### src/rtl/hist_peak_finder_pkg.sv
// -----------------------------------------------------------------------------
// hist_peak_finder_pkg
// Shared SiFH datapath constants for the coarse-histogram peak finder:
//   Nb / Np        coarse bin index width and TDC timestamp width
//   CNT_W_DEF      default per-bin saturating counter width
//   N_FRAMES_DEF   default number of laser frames per measurement
//   state_t        2-bit FSM state encoding used by hist_peak_finder
// -----------------------------------------------------------------------------
package hist_peak_finder_pkg;

    localparam int Nb           = 4;
    localparam int Np           = 8;
    localparam int CNT_W_DEF    = 8;
    localparam int N_FRAMES_DEF = 4;

    typedef enum logic [1:0] {
        ST_IDLE  = 2'b00,
        ST_ACCUM = 2'b01,
        ST_SCAN  = 2'b10,
        ST_DONE  = 2'b11
    } state_t;

endpackage

### src/rtl/hist_peak_finder_bin_bank.sv
// -----------------------------------------------------------------------------
// hist_bin_bank
// Bank of 2^NB saturating CNT_W-bit hit counters with one registered read port.
// Ports:
//   clk, rst      clock, asynchronous active-high reset (clears all bins)
//   i_clr         synchronous clear of every bin and of the read register
//   i_inc_en      increment bin i_inc_idx this edge (saturates at all-ones)
//   i_inc_idx     bin to increment
//   i_rd_idx      bin to read; data appears on o_rd_data after the next edge
//   o_rd_data     registered read data
// -----------------------------------------------------------------------------
module hist_bin_bank #(
    parameter int NB    = 4,
    parameter int CNT_W = 8
) (
    input  logic             clk,
    input  logic             rst,
    input  logic             i_clr,
    input  logic             i_inc_en,
    input  logic [NB-1:0]    i_inc_idx,
    input  logic [NB-1:0]    i_rd_idx,
    output logic [CNT_W-1:0] o_rd_data
);

    localparam int               NBINS   = 2 ** NB;
    localparam logic [CNT_W-1:0] CNT_MAX = '1;

    logic [NBINS-1:0][CNT_W-1:0] r_bins;
    logic [CNT_W-1:0]            r_rd_data;
    logic [CNT_W-1:0]            w_inc_val;

    assign w_inc_val = (r_bins[i_inc_idx] == CNT_MAX) ? CNT_MAX
                                                      : r_bins[i_inc_idx] + CNT_W'(1);

    always_ff @(posedge clk or posedge rst) begin
        if (rst) begin
            r_bins <= '0;
        end else if (i_clr) begin
            r_bins <= '0;
        end else if (i_inc_en) begin
            r_bins[i_inc_idx] <= w_inc_val;
        end
    end

    // The read forwards a same-edge increment so the peak finder can issue the
    // first scan read on the very edge that also counts the final hit.
    always_ff @(posedge clk or posedge rst) begin
        if (rst) begin
            r_rd_data <= '0;
        end else if (i_clr) begin
            r_rd_data <= '0;
        end else if (i_inc_en && (i_inc_idx == i_rd_idx)) begin
            r_rd_data <= w_inc_val;
        end else begin
            r_rd_data <= r_bins[i_rd_idx];
        end
    end

    assign o_rd_data = r_rd_data;

endmodule

### src/rtl/hist_peak_finder.sv
// -----------------------------------------------------------------------------
// hist_peak_finder
// Accumulates TDC timestamps into 2^NB coarse bins over N_FRAMES laser frames,
// then scans the bins (one per cycle) for the most populated one, lowest index
// winning ties. The winner is presented on peakCH / peak_count with a one-cycle
// peakReady strobe.
// Ports:
//   clk, rst      clock, asynchronous active-high reset
//   start         one-cycle pulse starting a measurement (IDLE only)
//   tdc_valid     qualifies tdc_code
//   tdc_code      TDC timestamp; top NB bits select the coarse bin
//   frame_end     one-cycle pulse at each laser period end
//   busy          high from the cycle after start through the DONE cycle
//   peakCH        winning bin index (held between measurements)
//   peak_count    winning bin hit count (held between measurements)
//   peakReady     one-cycle strobe in the DONE cycle
// -----------------------------------------------------------------------------
module hist_peak_finder
    import hist_peak_finder_pkg::*;
#(
    parameter int NB       = Nb,
    parameter int NP       = Np,
    parameter int CNT_W    = CNT_W_DEF,
    parameter int N_FRAMES = N_FRAMES_DEF
) (
    input  logic             clk,
    input  logic             rst,
    input  logic             start,
    input  logic             tdc_valid,
    input  logic [NP-1:0]    tdc_code,
    input  logic             frame_end,
    output logic             busy,
    output logic [NB-1:0]    peakCH,
    output logic [CNT_W-1:0] peak_count,
    output logic             peakReady
);

    localparam int FC_W = $clog2(N_FRAMES + 1);

    state_t             r_state;
    state_t             w_next;
    logic [FC_W-1:0]    r_frame_cnt;
    logic [NB-1:0]      r_scan_idx;
    logic [NB-1:0]      r_max_idx;
    logic [CNT_W-1:0]   r_max;
    logic [NB-1:0]      r_peak_ch;
    logic [CNT_W-1:0]   r_peak_count;
    logic               r_peak_ready;
    logic               r_busy;

    logic               w_clr;
    logic               w_inc_en;
    logic [NB-1:0]      w_rd_idx;
    logic [CNT_W-1:0]   w_rd_data;
    logic               w_last_frame;
    logic               w_last_bin;
    logic               w_upd;
    logic [CNT_W-1:0]   w_cand_max;
    logic [NB-1:0]      w_cand_idx;
    logic               w_unused_lsbs;

    assign w_unused_lsbs = ^tdc_code[NP-NB-1:0];

    assign w_last_frame = (r_frame_cnt == FC_W'(N_FRAMES - 1));
    assign w_last_bin   = (r_scan_idx == {NB{1'b1}});

    // Running max; strictly-greater keeps the lowest index on ties.
    assign w_upd      = (w_rd_data > r_max);
    assign w_cand_max = w_upd ? w_rd_data  : r_max;
    assign w_cand_idx = w_upd ? r_scan_idx : r_max_idx;

    hist_bin_bank #(
        .NB    (NB),
        .CNT_W (CNT_W)
    ) u_bank (
        .clk       (clk),
        .rst       (rst),
        .i_clr     (w_clr),
        .i_inc_en  (w_inc_en),
        .i_inc_idx (tdc_code[NP-1:NP-NB]),
        .i_rd_idx  (w_rd_idx),
        .o_rd_data (w_rd_data)
    );

    always_ff @(posedge clk or posedge rst) begin
        if (rst) begin
            r_state <= ST_IDLE;
        end else begin
            r_state <= w_next;
        end
    end

    // Read pipeline: bin 0 is read continuously during ACCUM, so on entering
    // SCAN its data is already registered. Each SCAN cycle compares bin
    // r_scan_idx while fetching r_scan_idx+1, giving exactly 2^NB SCAN cycles.
    always_comb begin
        w_next   = r_state;
        w_clr    = 1'b0;
        w_inc_en = 1'b0;
        w_rd_idx = '0;
        case (r_state)
            ST_IDLE: begin
                if (start) begin
                    w_clr  = 1'b1;
                    w_next = ST_ACCUM;
                end
            end
            ST_ACCUM: begin
                w_inc_en = tdc_valid;
                if (frame_end && w_last_frame) begin
                    w_next = ST_SCAN;
                end
            end
            ST_SCAN: begin
                w_rd_idx = r_scan_idx + NB'(1);
                if (w_last_bin) begin
                    w_next = ST_DONE;
                end
            end
            ST_DONE: begin
                w_next = ST_IDLE;
            end
            default: begin
                w_next = ST_IDLE;
            end
        endcase
    end

    always_ff @(posedge clk or posedge rst) begin
        if (rst) begin
            r_frame_cnt  <= '0;
            r_scan_idx   <= '0;
            r_max_idx    <= '0;
            r_max        <= '0;
            r_peak_ch    <= '0;
            r_peak_count <= '0;
            r_peak_ready <= 1'b0;
            r_busy       <= 1'b0;
        end else begin
            // Registered from next state so both flags line up with the state.
            r_busy       <= (w_next != ST_IDLE);
            r_peak_ready <= (w_next == ST_DONE);

            if (w_clr) begin
                r_frame_cnt <= '0;
                r_scan_idx  <= '0;
                r_max_idx   <= '0;
                r_max       <= '0;
            end

            if ((r_state == ST_ACCUM) && frame_end) begin
                r_frame_cnt <= r_frame_cnt + FC_W'(1);
            end

            if (r_state == ST_SCAN) begin
                r_scan_idx <= r_scan_idx + NB'(1);
                if (w_upd) begin
                    r_max     <= w_rd_data;
                    r_max_idx <= r_scan_idx;
                end
                // The last comparison folds straight into the outputs so the
                // result is already valid in the DONE cycle.
                if (w_last_bin) begin
                    r_peak_ch    <= w_cand_idx;
                    r_peak_count <= w_cand_max;
                end
            end
        end
    end

    assign busy       = r_busy;
    assign peakCH     = r_peak_ch;
    assign peak_count = r_peak_count;
    assign peakReady  = r_peak_ready;

endmodule
### config.mk
export PLATFORM = ihp-sg13g2
export DESIGN_NAME = hist_peak_finder
export DESIGN_NICKNAME = d
export VERILOG_FILES = /design/src/rtl/hist_peak_finder_pkg.sv /design/src/rtl/hist_peak_finder_bin_bank.sv /design/src/rtl/hist_peak_finder.sv
export SDC_FILE = /design/constraint.sdc
export NUM_CORES = 1
export LEC_CHECK = 0
export ABC_AREA = 1
export BUFFER_PORTS_ARGS = -buffer_cell sg13g2_buf_4
export CORE_AREA = 25 25 258 261
export CTS_CLUSTER_DIAMETER = 100
export CTS_CLUSTER_SIZE = 5
export DETAILED_ROUTE_END_ITERATION = 10
export DIE_AREA = 0 0 283 286
export PLACE_DENSITY = 0.6
export SKIP_LAST_GASP = 1
export SLEW_MARGIN = 20
export SYNTH_ARGS = -nofsm -noshare
export SYNTH_HDL_FRONTEND = slang
export SYNTH_SLANG_ARGS = --single-unit
### constraint.sdc
create_clock -name clk -period 5.4 [get_ports clk]
set_input_delay 1.08 -clock clk [delete_from_list [all_inputs] [get_ports clk]]
set_output_delay 1.08 -clock clk [all_outputs]
set_load 0.005 [all_outputs]
Word-level counts from Yosys, hierarchy flattened
Index checks and enable logic that the tools add are counted.
{ "classes": {"addsub": 3, "div": 0, "n_shift": 0, "bitwise_logic": 0, "n_eq_ne": 8, "n_lt_le_gt_ge": 4, "n_reduce_logical": 10, "multipliers": 0, "mux": 32} }
{ "op_table": {"columns": ["op", "n"], "rows": [
  ["128-bit 2-to-1 mux", 2],
  ["128-bit bitwise mux", 1],
  ["8-bit 2-to-1 mux", 10],
  ["8-bit binary-select mux with 4-bit select", 2],
  ["8-bit demux with 4-bit select", 1],
  ["4-bit 2-to-1 mux", 7],
  ["4-bit by 5-bit < comparator with 1-bit output (second input constant)", 2],
  ["8-bit by 1-bit adder with 8-bit output (second input constant)", 1],
  ["8-bit == test (second input constant)", 1],
  ["8-bit greater-than comparator", 1],
  ["2-bit one-hot mux with 4 select lines", 1],
  ["2-bit nonzero test", 4],
  ["2-bit == test (second input constant)", 3],
  ["2-bit 2-to-1 mux", 3],
  ["3-bit 2-to-1 mux", 2],
  ["4-bit by 1-bit adder with 4-bit output (second input constant)", 1],
  ["4-bit == test", 1],
  ["4-bit == test (second input constant)", 1],
  ["4-bit by 1-bit >= comparator with 1-bit output (second input constant)", 1],
  ["1-bit logical AND", 4],
  ["3-bit by 1-bit adder with 3-bit output (second input constant)", 1],
  ["3-bit by 2-bit == test with 1-bit output (second input constant)", 1],
  ["1-bit 2-to-1 mux", 3],
  ["2-bit by 1-bit == test with 1-bit output (second input constant)", 1],
  ["other kinds (2)", 2]
]} }
{ "word_totals": {"mem_bits_ro": 0, "mem_bits_rw": 0, "latchBits": 0, "wordCells": 83, "ff_bits": 171, "output_inout_bits": 14, "in_bits": 13, "mem_count": 0} }

Longest topological paths before layout
Gate-level depths: netlist (run 1).
{ "logic_depth": {"ltp_word": 7, "mapped_depth": 19, "mapped_depth_nobuf": 15} }

Modules after synthesis
Synthesis (run 1) repeated with hierarchy kept, for this count alone.
{ "unflattened": {"cells_unflattened": 1385, "hier_area_um2": 19138.6} }
{ "by_module_without_submodules": {"columns": ["module", "area_each_um2", "seq_area_each_um2", "cells_each", "n_inst"], "rows": [
  ["hist_bin_bank", 15832.8, 6662.5, 1156, 1],
  ["hist_peak_finder", 3305.8, 1714.6, 229, 1]
]} }

Worst setup path before layout (run 1)
OpenSTA, ideal clock, no wires.
{ "synth_path": {"path_type": "input to register", "startpoint": "in tdc_code[4]", "endpoint": "reg u_bank.r_bins[111] (netlist bit)", "arrival_ns": 2.384, "cell_stages": 15, "setup_ns": 0.127, "required_time_ns": 5.273, "n_path_buf": 7, "slack_ns": 2.889, "path_cell_list": "buf_16 > buf_16 > nor2_2 > buf_4 > buf_8 > a22oi_1 > a21o_1 > nand3_1 > buf_2 > nand3_1 > o21ai_1 > buf_2 > buf_8 > nand2_1 > o21ai_1"} }
{ "synth_via": {"elab_chain_len": 7, "elab_cells_between_ends": 13} }
{ "synth_rtl": {"columns": ["element", "line_no", "rtl"], "rows": [
  ["start, declared", "hist_peak_finder.sv:30", "input logic [NP-1:0] tdc_code,"],
  ["8-bit binary-select mux with 4-bit select (tied with other cells)", "hist_peak_finder_bin_bank.sv:32, hist_peak_finder_bin_bank.sv:33", null],
  ["8-bit 2-to-1 mux (implied by the code) / 1-bit logical AND (equally long branches)", "hist_peak_finder_bin_bank.sv:32, hist_peak_finder_bin_bank.sv:33, hist_peak_finder_bin_bank.sv:41", null],
  ["8-bit by 1-bit adder with 8-bit output (tied with other cells)", "hist_peak_finder_bin_bank.sv:33", ": r_bins[i_inc_idx] + CNT_W'(1);"],
  ["8-bit 2-to-1 mux / 8-bit demux with 4-bit select (equally long branches)", "hist_peak_finder_bin_bank.sv:32, hist_peak_finder_bin_bank.sv:41", null],
  ["128-bit bitwise mux *", "hist_peak_finder_bin_bank.sv:41", "r_bins[i_inc_idx] <= w_inc_val;"],
  ["128-bit 2-to-1 mux *", "hist_peak_finder_bin_bank.sv:40", "end else if (i_inc_en) begin"],
  ["128-bit 2-to-1 mux *", "hist_peak_finder_bin_bank.sv:38", "end else if (i_clr) begin"],
  ["end signal, assigned by index", "hist_peak_finder_bin_bank.sv:41", null],
  ["end, declared", "hist_peak_finder_bin_bank.sv:28", "logic [NBINS-1:0][CNT_W-1:0] r_bins;"]
]} }
Every way passes the cells marked *; elsewhere a longest branch is shown, timed or not. The select of a mux whose other input is x is not followed.
A chain may end at the register's enable or synchronous reset.

Worst setup path after layout (run 1)
{ "layout_path": {"startpoint": "in tdc_code[5]", "endpoint": "reg u_bank.r_bins[44] (netlist bit)"} }
Same word-level chain as after synthesis.

==> flow_summary.json, run 1 <==
{
  "synth_cell_type_count": 29,
  "drive_gt1_share_pct": 12.31,
  "ctsHoldBuffers": 0,
  "finalWorstSetupSlack_ns": 1.601,
  "drt_first_iter_violations": 666,
  "ys_ff_latch": 171,
  "postCtsSetupRepairBufs": 0,
  "synth-main-ff-cell": "dfrbpq_1",
  "initial_core_util_pct": 34.37,
  "powerDensity_nw_per_um2": 185.7,
  "metal2_length_mm": 20.18,
  "switching_share_pct": 21.98,
  "stdcell_area_um2": 20300,
  "grt_use_total_pct": 7.002,
  "syn-cell-area_um2": 18720,
  "synth_top_area_cell": "dfrbpq_1",
  "hold_viol": 0,
  "grt_max_degree": 17,
  "route.detailed.drc": 0,
  "place_hpwl_mm": 32.06,
  "synthCells": 1364,
  "synth_top_cells_by_count": "438 x nand2_1, 171 x dfrbpq_1, 99 x inv_1",
  "fin_skew_ns": 0.01043,
  "drt_wl_total_mm": 42.88,
  "timing.setup.critical_path_class": "in2reg",
  "syn_nets": 1377,
  "fin_cells": 1479,
  "grt_pass1_wl_mm": 65.29,
  "path_delay_family": "simple AND/OR/NAND/NOR gates",
  "dp.cells": 1419,
  "dpl_cell_area_um2": 18740,
  "crit_chain": "buf_4, buf_1, buf_1, nand2_2, inv_4, buf_1, nand2_1, nand2_1, nor2_1, nor2_1, nor2_1, nand2_2, nand3_1, nor3_2, nand4_1, nand2b_2, buf_1, nand2_1, nand2_1",
  "rsz0062_at_grt": "false",
  "final_max_slew_viol_count": 0,
  "die_h_um": 286,
  "end_kind": "flip-flop",
  "synth_top_area_share_pct": 44.76,
  "cp_max_fo": 8,
  "p_comb_share_pct": 13.0,
  "port_buffers": 22,
  "area_delta_synth_final_pct": 8.463,
  "clkPwrFrac_pct": 34.9,
  "cts_resized": 0,
  "synthTopCellsByArea": "dfrbpq_1 45%, nand2_1 17%, nand2_2 5.6%",
  "outcome": "finished with violations",
  "num_rows": 62,
  "post-route-period-util_pct": 70.35,
  "seqPwrFrac_pct": 52.0,
  "dp_slack_ns": 1.350,
  "drv_fanout": 1,
  "firstDrtPassIters": 4,
  "cts_max_level": 5,
  "finalSetupTns_ns": 0,
  "ios": 27,
  "dr_wl_metal4_mm": 2.046,
  "postSynthAreaPerCell_um2": 13.72,
  "clkLatencyLatePin_ns": 0.38,
  "p_sw_w": 0.0008286,
  "metal3_length_mm": 20.65,
  "core_um2": 54450,
  "die_area_um2": 80940,
  "globalplace.congestion": 0.4922,
  "tightest_slew_ns": 0.7267,
  "cts_tree": "built",
  "fill_cells": 3526,
  "clock-root-buffer": "buf_8",
  "ir_worst_vdd_uv": 3856,
  "wl_per_cell_um": 28.99,
  "critical_path_required_ns": 5.65,
  "cpMaxStageDelayCell": "nand4_1",
  "post-synth-top-count-cell": "nand2_1",
  "dieWidth_um": 283,
  "vias_per_cell": 6.347,
  "period_minus_slack_ns": 3.799,
  "hold_path.class": "reg2reg",
  "clockBufferDepth": 3,
  "numCtsBuffers": 49,
  "ant_nets": 0,
  "cap_viol_max_count": 0,
  "grt_pass1_vias": 9258,
  "via_count": 9387,
  "cts.clk_slew.worst_paths_ns": 0.03,
  "taps": 0,
  "critPathMaxStageDelay_ns": 0.48,
  "intPower_w": 0.002938,
  "grt-ovfl-total": 0,
  "crit_path_start_kind": "input port",
  "violations": "max-fanout violations",
  "antenna_found_initial": 0,
  "seq_area_frac_synth_pct": 44.76,
  "cts.sinks": 171,
  "fin_nets": 1483,
  "path_buf_inv": 6,
  "worstPathArrival_ns": 4.05,
  "p_leak_nw": 2225,
  "setup_viol": 0,
  "yosysWarnings": 1,
  "relSlewSlack_pct": 71.02,
  "fmax_ghz": 0.2632,
  "diodes": 0
}
## kinds of logic after synthesis
family / after synthesis / synth area share, %
simple gates: 760 / 32.94
compound gates: 232 / 11.75
buf+inv: 186 / 9.211
flops: 171 / 44.76
mux: 9 / 0.8726
xor+xnor: 6 / 0.4654
## sequential cells by signal (all words and copies together) (netlist names)
register	cells
r_frame_cnt	3
r_max_idx	4
peakReady	1
u_bank.r_bins	128
r_max	8
busy	1
r_state	2
u_bank.o_rd_data	8
peakCH	4
peak_count	8
r_scan_idx	4
## tightest hold or removal path, stage by stage (launching register included)
cell and delay (ns):
dfrbpq_1 0.17, nand2_1 0.04, nand2_1 0.04
## stage by stage
| step | power (W) | hold slack [ns] | utilization, % |
|---|---|---|---|
| final | 0.003769 | 0.2906 | 37.28 |
| after global routing | 0.003900 | 0.3061 | 37.28 |
| after global placement | 0.002456 | 0.2831 | 34.41 |
| after floorplan | 0.002347 | 0.2712 | - |
| after CTS | 0.003772 | 0.2954 | 37.28 |
| after detailed placement | 0.002461 | 0.2860 | 34.41 |
## path summary, 6_finish.rpt
kind | startpoint | endpoint | slack, ns | depth (start not counted)
worst max register to register | u_bank.r_bins[89] | u_bank.r_bins[44] | 2.92 | 13
worst min register to register | peakCH[2] | peakCH[2] | 0.29 | 2
worst min-delay path | peakCH[2] | peakCH[2] | 0.29 | 2
min in group asynchronous | rst | u_bank.r_bins[20] | 1.16 | 3
max in group asynchronous | rst | u_bank.r_bins[101] | 3.20 | 7
worst max-delay path | tdc_code[5] | u_bank.r_bins[44] | 1.60 | 19
## layout by cell type (no fill, tap or decap), drive strengths merged, types with 6 or more instances in the layout
cell    netlist  layout
nand3        63      63
nor2b        16      16
mux2          9       9
a22oi        47      47
nand2       535     535
o21ai        93      93
and2          6       6
buf          85     189
dfrbpq      171     171
a21oi        89      89
nand2b       21      21
nor3         12      12
nor2        102     102
inv         101     112
## power by group through the flow
stage	logic, W	clock network, W	registers, W
after CTS	0.000488	0.00132	0.00196
after global placement	0.000481	0	0.00197
final	0.000491	0.00132	0.00196
after floorplan	0.000381	0	0.00197
after global routing	0.000546	0.00138	0.00197
after detailed placement	0.000486	0	0.00198
## per-layer routing
layer | vias to the layer above | GRT usage (%) | part of all wire, %
Metal5 | - | 0 | 0.0047
Metal4 | 2 | 0.3726 | 4.8
Metal1 | 4706 | - | -
Metal3 | 299 | 12.04 | 48
Metal2 | 4380 | 16.03 | 47
## area by class of cell
class / instances / area [um2] / area share, %
flip-flops and latches: 171 / 8377 / 41.27
inverters: 101 / 567.9 / 2.798
repair buffers: 140 / 1176 / 5.792
clock buffers: 49 / 1504 / 7.410
multi-input cells: 1007 / 8615 / 42.44
clock inverters: 11 / 59.88 / 0.2950
Power figures use the tool's default switching activity.
==> inputs of run 2 (changes only) <==
==> constraint.sdc (replaced) <==
create_clock -name clk -period 4 [get_ports clk]
set_input_delay 0.8 -clock clk [delete_from_list [all_inputs] [get_ports clk]]
set_output_delay 0.8 -clock clk [all_outputs]
set_load 0.005 [all_outputs]
==> flow_summary.json, run 2 (same netlist as run 1, synthesis figures left out) <==
{
  "outcome": "finished with violations",
  "violations": "max-fanout violations",
  "grt_pass1_vias": 9343,
  "die_h_um": 286,
  "ff2ff_path_depth": 14,
  "drt_first_iter_violations": 683,
  "relSlewSlack_pct": 79.08,
  "dp.cells": 1426,
  "cts.clk_slew.worst_paths_ns": 0.03,
  "critical_path_required_ns": 4.26,
  "timing.setup.critical_path_class": "in2reg",
  "core_um2": 54450,
  "critPathMaxStageDelay_ns": 0.22,
  "route.detailed.drc": 0,
  "powerDensity_nw_per_um2": 250.1,
  "hold_depth": 2,
  "num_rows": 62,
  "fmax_ghz": 0.3368,
  "grt-ovfl-total": 0,
  "p_leak_nw": 2218,
  "finalPower_w": 0.005094,
  "grt_max_degree": 17,
  "grt_pass1_wl_mm": 65.31,
  "taps": 0,
  "cp_max_fo": 8,
  "globalplace.congestion": 0.4967,
  "dp_slack_ns": 0.7068,
  "path_buf_inv": 7,
  "finalSetupTns_ns": 0,
  "cts_resized": 0,
  "crit_cells": 20,
  "ant_nets": 0,
  "firstDrtPassIters": 5,
  "vias_per_cell": 6.326,
  "seqPwrFrac_pct": 52.0,
  "clkPwrFrac_pct": 34.8,
  "wl_per_cell_um": 28.72,
  "worstPathArrival_ns": 3.23,
  "area_delta_synth_final_pct": 8.851,
  "cpMaxStageDelayCell": "buf_1",
  "clockBufferDepth": 3,
  "switching_share_pct": 22.03,
  "regMostFlops": "u_bank.r_bins",
  "period_minus_slack_ns": 2.969,
  "crit_chain": "buf_4, buf_2, inv_1, nor2_2, buf_1, buf_1, nand2_1, nand2_1, nor2_1, nor2_1, nor2_1, nand2_2, nand3_1, nor3_2, nand4_1, buf_1, nand2b_2, buf_2, nand2_1, nand2_1",
  "cap_viol_max_count": 0,
  "ios": 27,
  "cts.sinks": 171,
  "drv_fanout": 1,
  "fin_skew_ns": 0.008291,
  "antenna_found_initial": 0,
  "cts_max_level": 5,
  "worst_hold_slack_ns": 0.2916,
  "drive_gt1_share_pct": 13.06,
  "initial_core_util_pct": 34.37,
  "path_delay_family": "simple AND/OR/NAND/NOR gates",
  "diodes": 0,
  "intPower_w": 0.003970,
  "drt_wl_total_mm": 42.69,
  "end_kind": "flip-flop",
  "clock-root-buffer": "buf_8",
  "crit_path_start_kind": "input port",
  "port_buffers": 22,
  "die_area_um2": 80940,
  "tightest_slew_ns": 0.5245,
  "largest_reg_flops": 128,
  "ctsHoldBuffers": 0,
  "final_max_slew_viol_count": 0,
  "rsz0062_at_grt": "false",
  "place_hpwl_mm": 32.05,
  "post-route-period-util_pct": 74.23,
  "fin_nets": 1490,
  "grt_use_total_pct": 6.991,
  "hold_path.class": "reg2reg",
  "p_sw_w": 0.001122,
  "ir_worst_vdd_uv": 11490,
  "final_common_cell": "nand2_1",
  "cts_tree": "built",
  "hold_viol": 0,
  "p_comb_share_pct": 13.2,
  "dieWidth_um": 283,
  "via_count": 9401,
  "clkLatencyLatePin_ns": 0.38,
  "numCtsBuffers": 49,
  "fin_cells": 1486,
  "mostFrequentLayoutCells": "438 x nand2_1, 171 x dfrbpq_1, 113 x buf_1",
  "finalWorstSetupSlack_ns": 1.031,
  "setup_viol": 0,
  "path_common_cell": "nand2_1",
  "postCtsSetupRepairBufs": 0
}
run 2: final timing paths:
check	start	to	slack, ns
worst max-delay path	tdc_code[5]	u_bank.r_bins[33]	1.03
worst max register to register	r_state[1]	u_bank.o_rd_data[2]	1.64
min in group asynchronous	rst	u_bank.r_bins[27]	0.96
max in group asynchronous	rst	u_bank.r_bins[58]	2.31
worst min register to register	peakCH[2]	peakCH[2]	0.29
worst min-delay path	peakCH[2]	peakCH[2]	0.29
run 2: final cells by class:
type	count	area [um2]
fill	3537	34070
multi-input combinational	1007	8615
sequential	171	8377
clock buffer	49	1504
timing repair buffer	147	1248
inverter	101	567.9
clock inverter	11	59.88
run 2: worst min-delay path, cell delays in order, from the launching register on:
cell	delay, ns
dfrbpq_1	0.17
nand2_1	0.04
nand2_1	0.04
run 2: power by group through the flow:
stage,Clock [W],Sequential (W),Combinational (W)
global route,0.00186,0.00266,0.000750
finish,0.00177,0.00265,0.000672
global placement,0,0.00267,0.000653
CTS,0.00178,0.00265,0.000667
floorplan,0,0.00265,0.000515
detailed placement,0,0.00267,0.000664
run 2: metal layers:
metal / up-vias / global-route usage (%) / wire (um)
Metal1: 4723 / - / -
Metal3: 300 / 12.05 / 20500
Metal5: - / 0 / 69
Metal4: 11 / 0.3885 / 2104
Metal2: 4367 / 15.93 / 20010
run 2: through the flow:
stage | util, % | instance area [um2]
after global placement | 34.54 | 18810
after global routing | 37.42 | 20370
after floorplan | - | 18720
final | 37.42 | 20370
after CTS | 37.42 | 20370
after detailed placement | 34.54 | 18810
==> inputs of run 3 (changes only) <==
--- a/config.mk
+++ b/config.mk
@@ -5,14 +5,14 @@
 export SDC_FILE = /design/constraint.sdc
 export NUM_CORES = 1
 export LEC_CHECK = 0
-export ABC_AREA = 1
+export ABC_AREA = 0
 export BUFFER_PORTS_ARGS = -buffer_cell sg13g2_buf_4
-export CORE_AREA = 25 25 258 261
+export CORE_AREA = 25 25 247 250
 export CTS_CLUSTER_DIAMETER = 100
 export CTS_CLUSTER_SIZE = 5
 export DETAILED_ROUTE_END_ITERATION = 10
-export DIE_AREA = 0 0 283 286
-export PLACE_DENSITY = 0.6
+export DIE_AREA = 0 0 272 275
+export PLACE_DENSITY = 0.62
 export SKIP_LAST_GASP = 1
 export SLEW_MARGIN = 20
 export SYNTH_ARGS = -nofsm -noshare
==> constraint.sdc (replaced) <==
create_clock -name clk -period 2.6 [get_ports clk]
set_input_delay 0.52 -clock clk [delete_from_list [all_inputs] [get_ports clk]]
set_output_delay 0.52 -clock clk [all_outputs]
set_load 0.005 [all_outputs]
==> flow_summary.json, run 3 <==
{
  "dp.cells": 949,
  "fin_util_pct": 38.59,
  "dieWidth_um": 272,
  "ys_ff_latch": 171,
  "cts.sinks": 171,
  "grt_pass1_vias": 7443,
  "hold_path.class": "reg2reg",
  "tightest_slew_ns": 0.6629,
  "critical_path_required_ns": 2.81,
  "fmax_ghz": 0.4721,
  "seq_area_frac_synth_pct": 49.32,
  "synthCells": 877,
  "clkLatencyLatePin_ns": 0.37,
  "powerDensity_nw_per_um2": 398.4,
  "worst_hold_slack_ns": 0.3008,
  "crit_cells": 8,
  "hold_viol": 0,
  "cts.clk_slew.worst_paths_ns": 0.03,
  "synthTopCellsByArea": "dfrbpq_1 49%, mux4_1 14%, o21ai_1 8.4%",
  "dp_slack_ns": 0.2320,
  "path_buf_inv": 2,
  "synth_top_cells_by_count": "171 x dfrbpq_1, 158 x o21ai_1, 145 x nand3_1",
  "crit_chain": "buf_1, nor2b_1, and2_1, buf_2, mux4_1, a22oi_1, nand2b_1, nand3_1",
  "end_kind": "flip-flop",
  "seq_area_um2": 8377,
  "metal2_length_mm": 17.85,
  "outcome": "finished with violations",
  "cts_tree": "built",
  "grt_use_total_pct": 6.060,
  "gr-usage-metal4_pct": 0.07405,
  "numCtsBuffers": 49,
  "wl_per_cell_um": 34.13,
  "cts_max_level": 5,
  "synth_cell_type_count": 32,
  "finalWorstSetupSlack_ns": 0.4816,
  "drt_first_iter_violations": 394,
  "regMostFlops": "u_bank.r_bins",
  "cpMaxStageDelayCell": "and2_1",
  "num_rows": 59,
  "crit_path_start_kind": "flip-flop",
  "globalplace.congestion": 0.4864,
  "die_h_um": 275,
  "cp_max_fo": 8,
  "place_hpwl_mm": 25.32,
  "path_delay_family": "simple AND/OR/NAND/NOR gates",
  "fin_nets": 1013,
  "fin_cells": 1009,
  "period_minus_slack_ns": 2.118,
  "synth_top_area_share_pct": 49.32,
  "ir_worst_vdd_uv": 5282,
  "rsz0062_at_grt": "false",
  "relSlewSlack_pct": 73.56,
  "cap_viol_max_count": 0,
  "largest_reg_flops": 128,
  "clockBufferDepth": 3,
  "via_count": 7401,
  "grt_max_degree": 17,
  "dr_wl_metal4_um": 827,
  "drive_gt1_share_pct": 10.11,
  "violations": "max-fanout violations",
  "synth_top_area_cell": "dfrbpq_1",
  "synth-main-ff-cell": "dfrbpq_1",
  "critPathMaxStageDelay_ns": 0.37,
  "area_delta_synth_final_pct": 12.11,
  "postSynthAreaPerCell_um2": 19.37,
  "core_um2": 49350,
  "use_metal3_pct": 10.05,
  "p_leak_nw": 2010,
  "taps": 0,
  "clock-root-buffer": "buf_8",
  "multi_input_area_um2": 7528,
  "port_buffers": 22,
  "finalSetupTns_ns": 0,
  "cts_resized": 0,
  "firstDrtPassIters": 5,
  "diodes": 0,
  "final_common_cell": "dfrbpq_1",
  "syn_nets": 890,
  "busiest_layer": "Metal2",
  "mostFrequentLayoutCells": "171 x dfrbpq_1, 158 x o21ai_1, 145 x nand3_1",
  "hold_depth": 2,
  "grt_pass1_wl_mm": 53.09,
  "antenna_found_initial": 0,
  "drv_fanout": 1,
  "grt-ovfl-total": 0,
  "setup_viol": 0,
  "drt_wl_total_mm": 34.44,
  "post-route-period-util_pct": 81.48,
  "die_area_um2": 74800,
  "ant_nets": 0,
  "fin_skew_ns": 0.008157,
  "initial_core_util_pct": 34.42,
  "final_max_slew_viol_count": 0,
  "postCtsSetupRepairBufs": 0,
  "syn-cell-area_um2": 16980,
  "ctsHoldBuffers": 0,
  "use_metal2_pct": 14.52,
  "ios": 27,
  "route.detailed.drc": 0,
  "metal3_length_mm": 15.77,
  "ff2ff_path_depth": 8,
  "reg2reg_setup_slack_ns": 0.48,
  "fill_cells": 3005,
  "post-synth-top-count-cell": "dfrbpq_1",
  "timing.setup.critical_path_class": "reg2reg",
  "yosysWarnings": 1,
  "worstPathArrival_ns": 2.33,
  "vias_per_cell": 7.335
}
## run 3: cells by family after synthesis
kind of cell / Yosys count / synth area share (%)
xor gates and xnor gates: 10 / 0.8547
muxes: 92 / 17.11
DFF: 171 / 49.32
AOI/OAI and AO/OA: 214 / 11.99
and+or+nand+nor: 278 / 14.36
buffers and inverters: 112 / 6.356
## run 3: area by class of cell
class,count,share of cell area (%)
flip-flops and latches,171,43.99
multi-input cells,594,39.53
clock buffers,49,7.899
repair buffers,163,7.651
inverters,21,0.6098
clock inverters,11,0.3144
## run 3: stage by stage
step	area, um2	total power [W]
3_5_place_dp	17480	0.004882
5_1_grt	19040	0.007817
4_1_cts	19040	0.007597
3_3_place_gp	17480	0.004868
2_1_floorplan	16990	0.004662
6_report	19040	0.007586
## run 3: final timing paths
| kind | end | start |
|---|---|---|
| worst max-delay path | u_bank.o_rd_data[6] | r_state[1] |
| worst min-delay path | u_bank.r_bins[8] | u_bank.r_bins[8] |
| max in group asynchronous | u_bank.r_bins[97] | rst |
| worst min register to register | u_bank.r_bins[8] | u_bank.r_bins[8] |
| min in group asynchronous | u_bank.r_bins[3] | rst |
| worst max register to register | u_bank.o_rd_data[6] | r_state[1] |
## run 3: worst reg2reg max path: cells and delay by family, from the launching register on
family          cells  stage delay [ns]
compound gates      1             0.09
buf+inv             2             0.46
flops               1             0.22
mux                 1             0.31
simple gates        4             0.86
## run 3: metal layers
layer   share of wire [%]  up-vias
Metal3                 46      152
Metal4                2.4        0
Metal5                  0        -
Metal1                  -     3672
Metal2                 52     3577
## run 3: power breakdown
group	total (W)	internal [W]	switching, W
combinational	0.000925	0.000400	0.000525
clock	0.00272	0.00184	0.000880
sequential	0.00394	0.00384	0.000105
total	0.00759	0.00607	0.00151
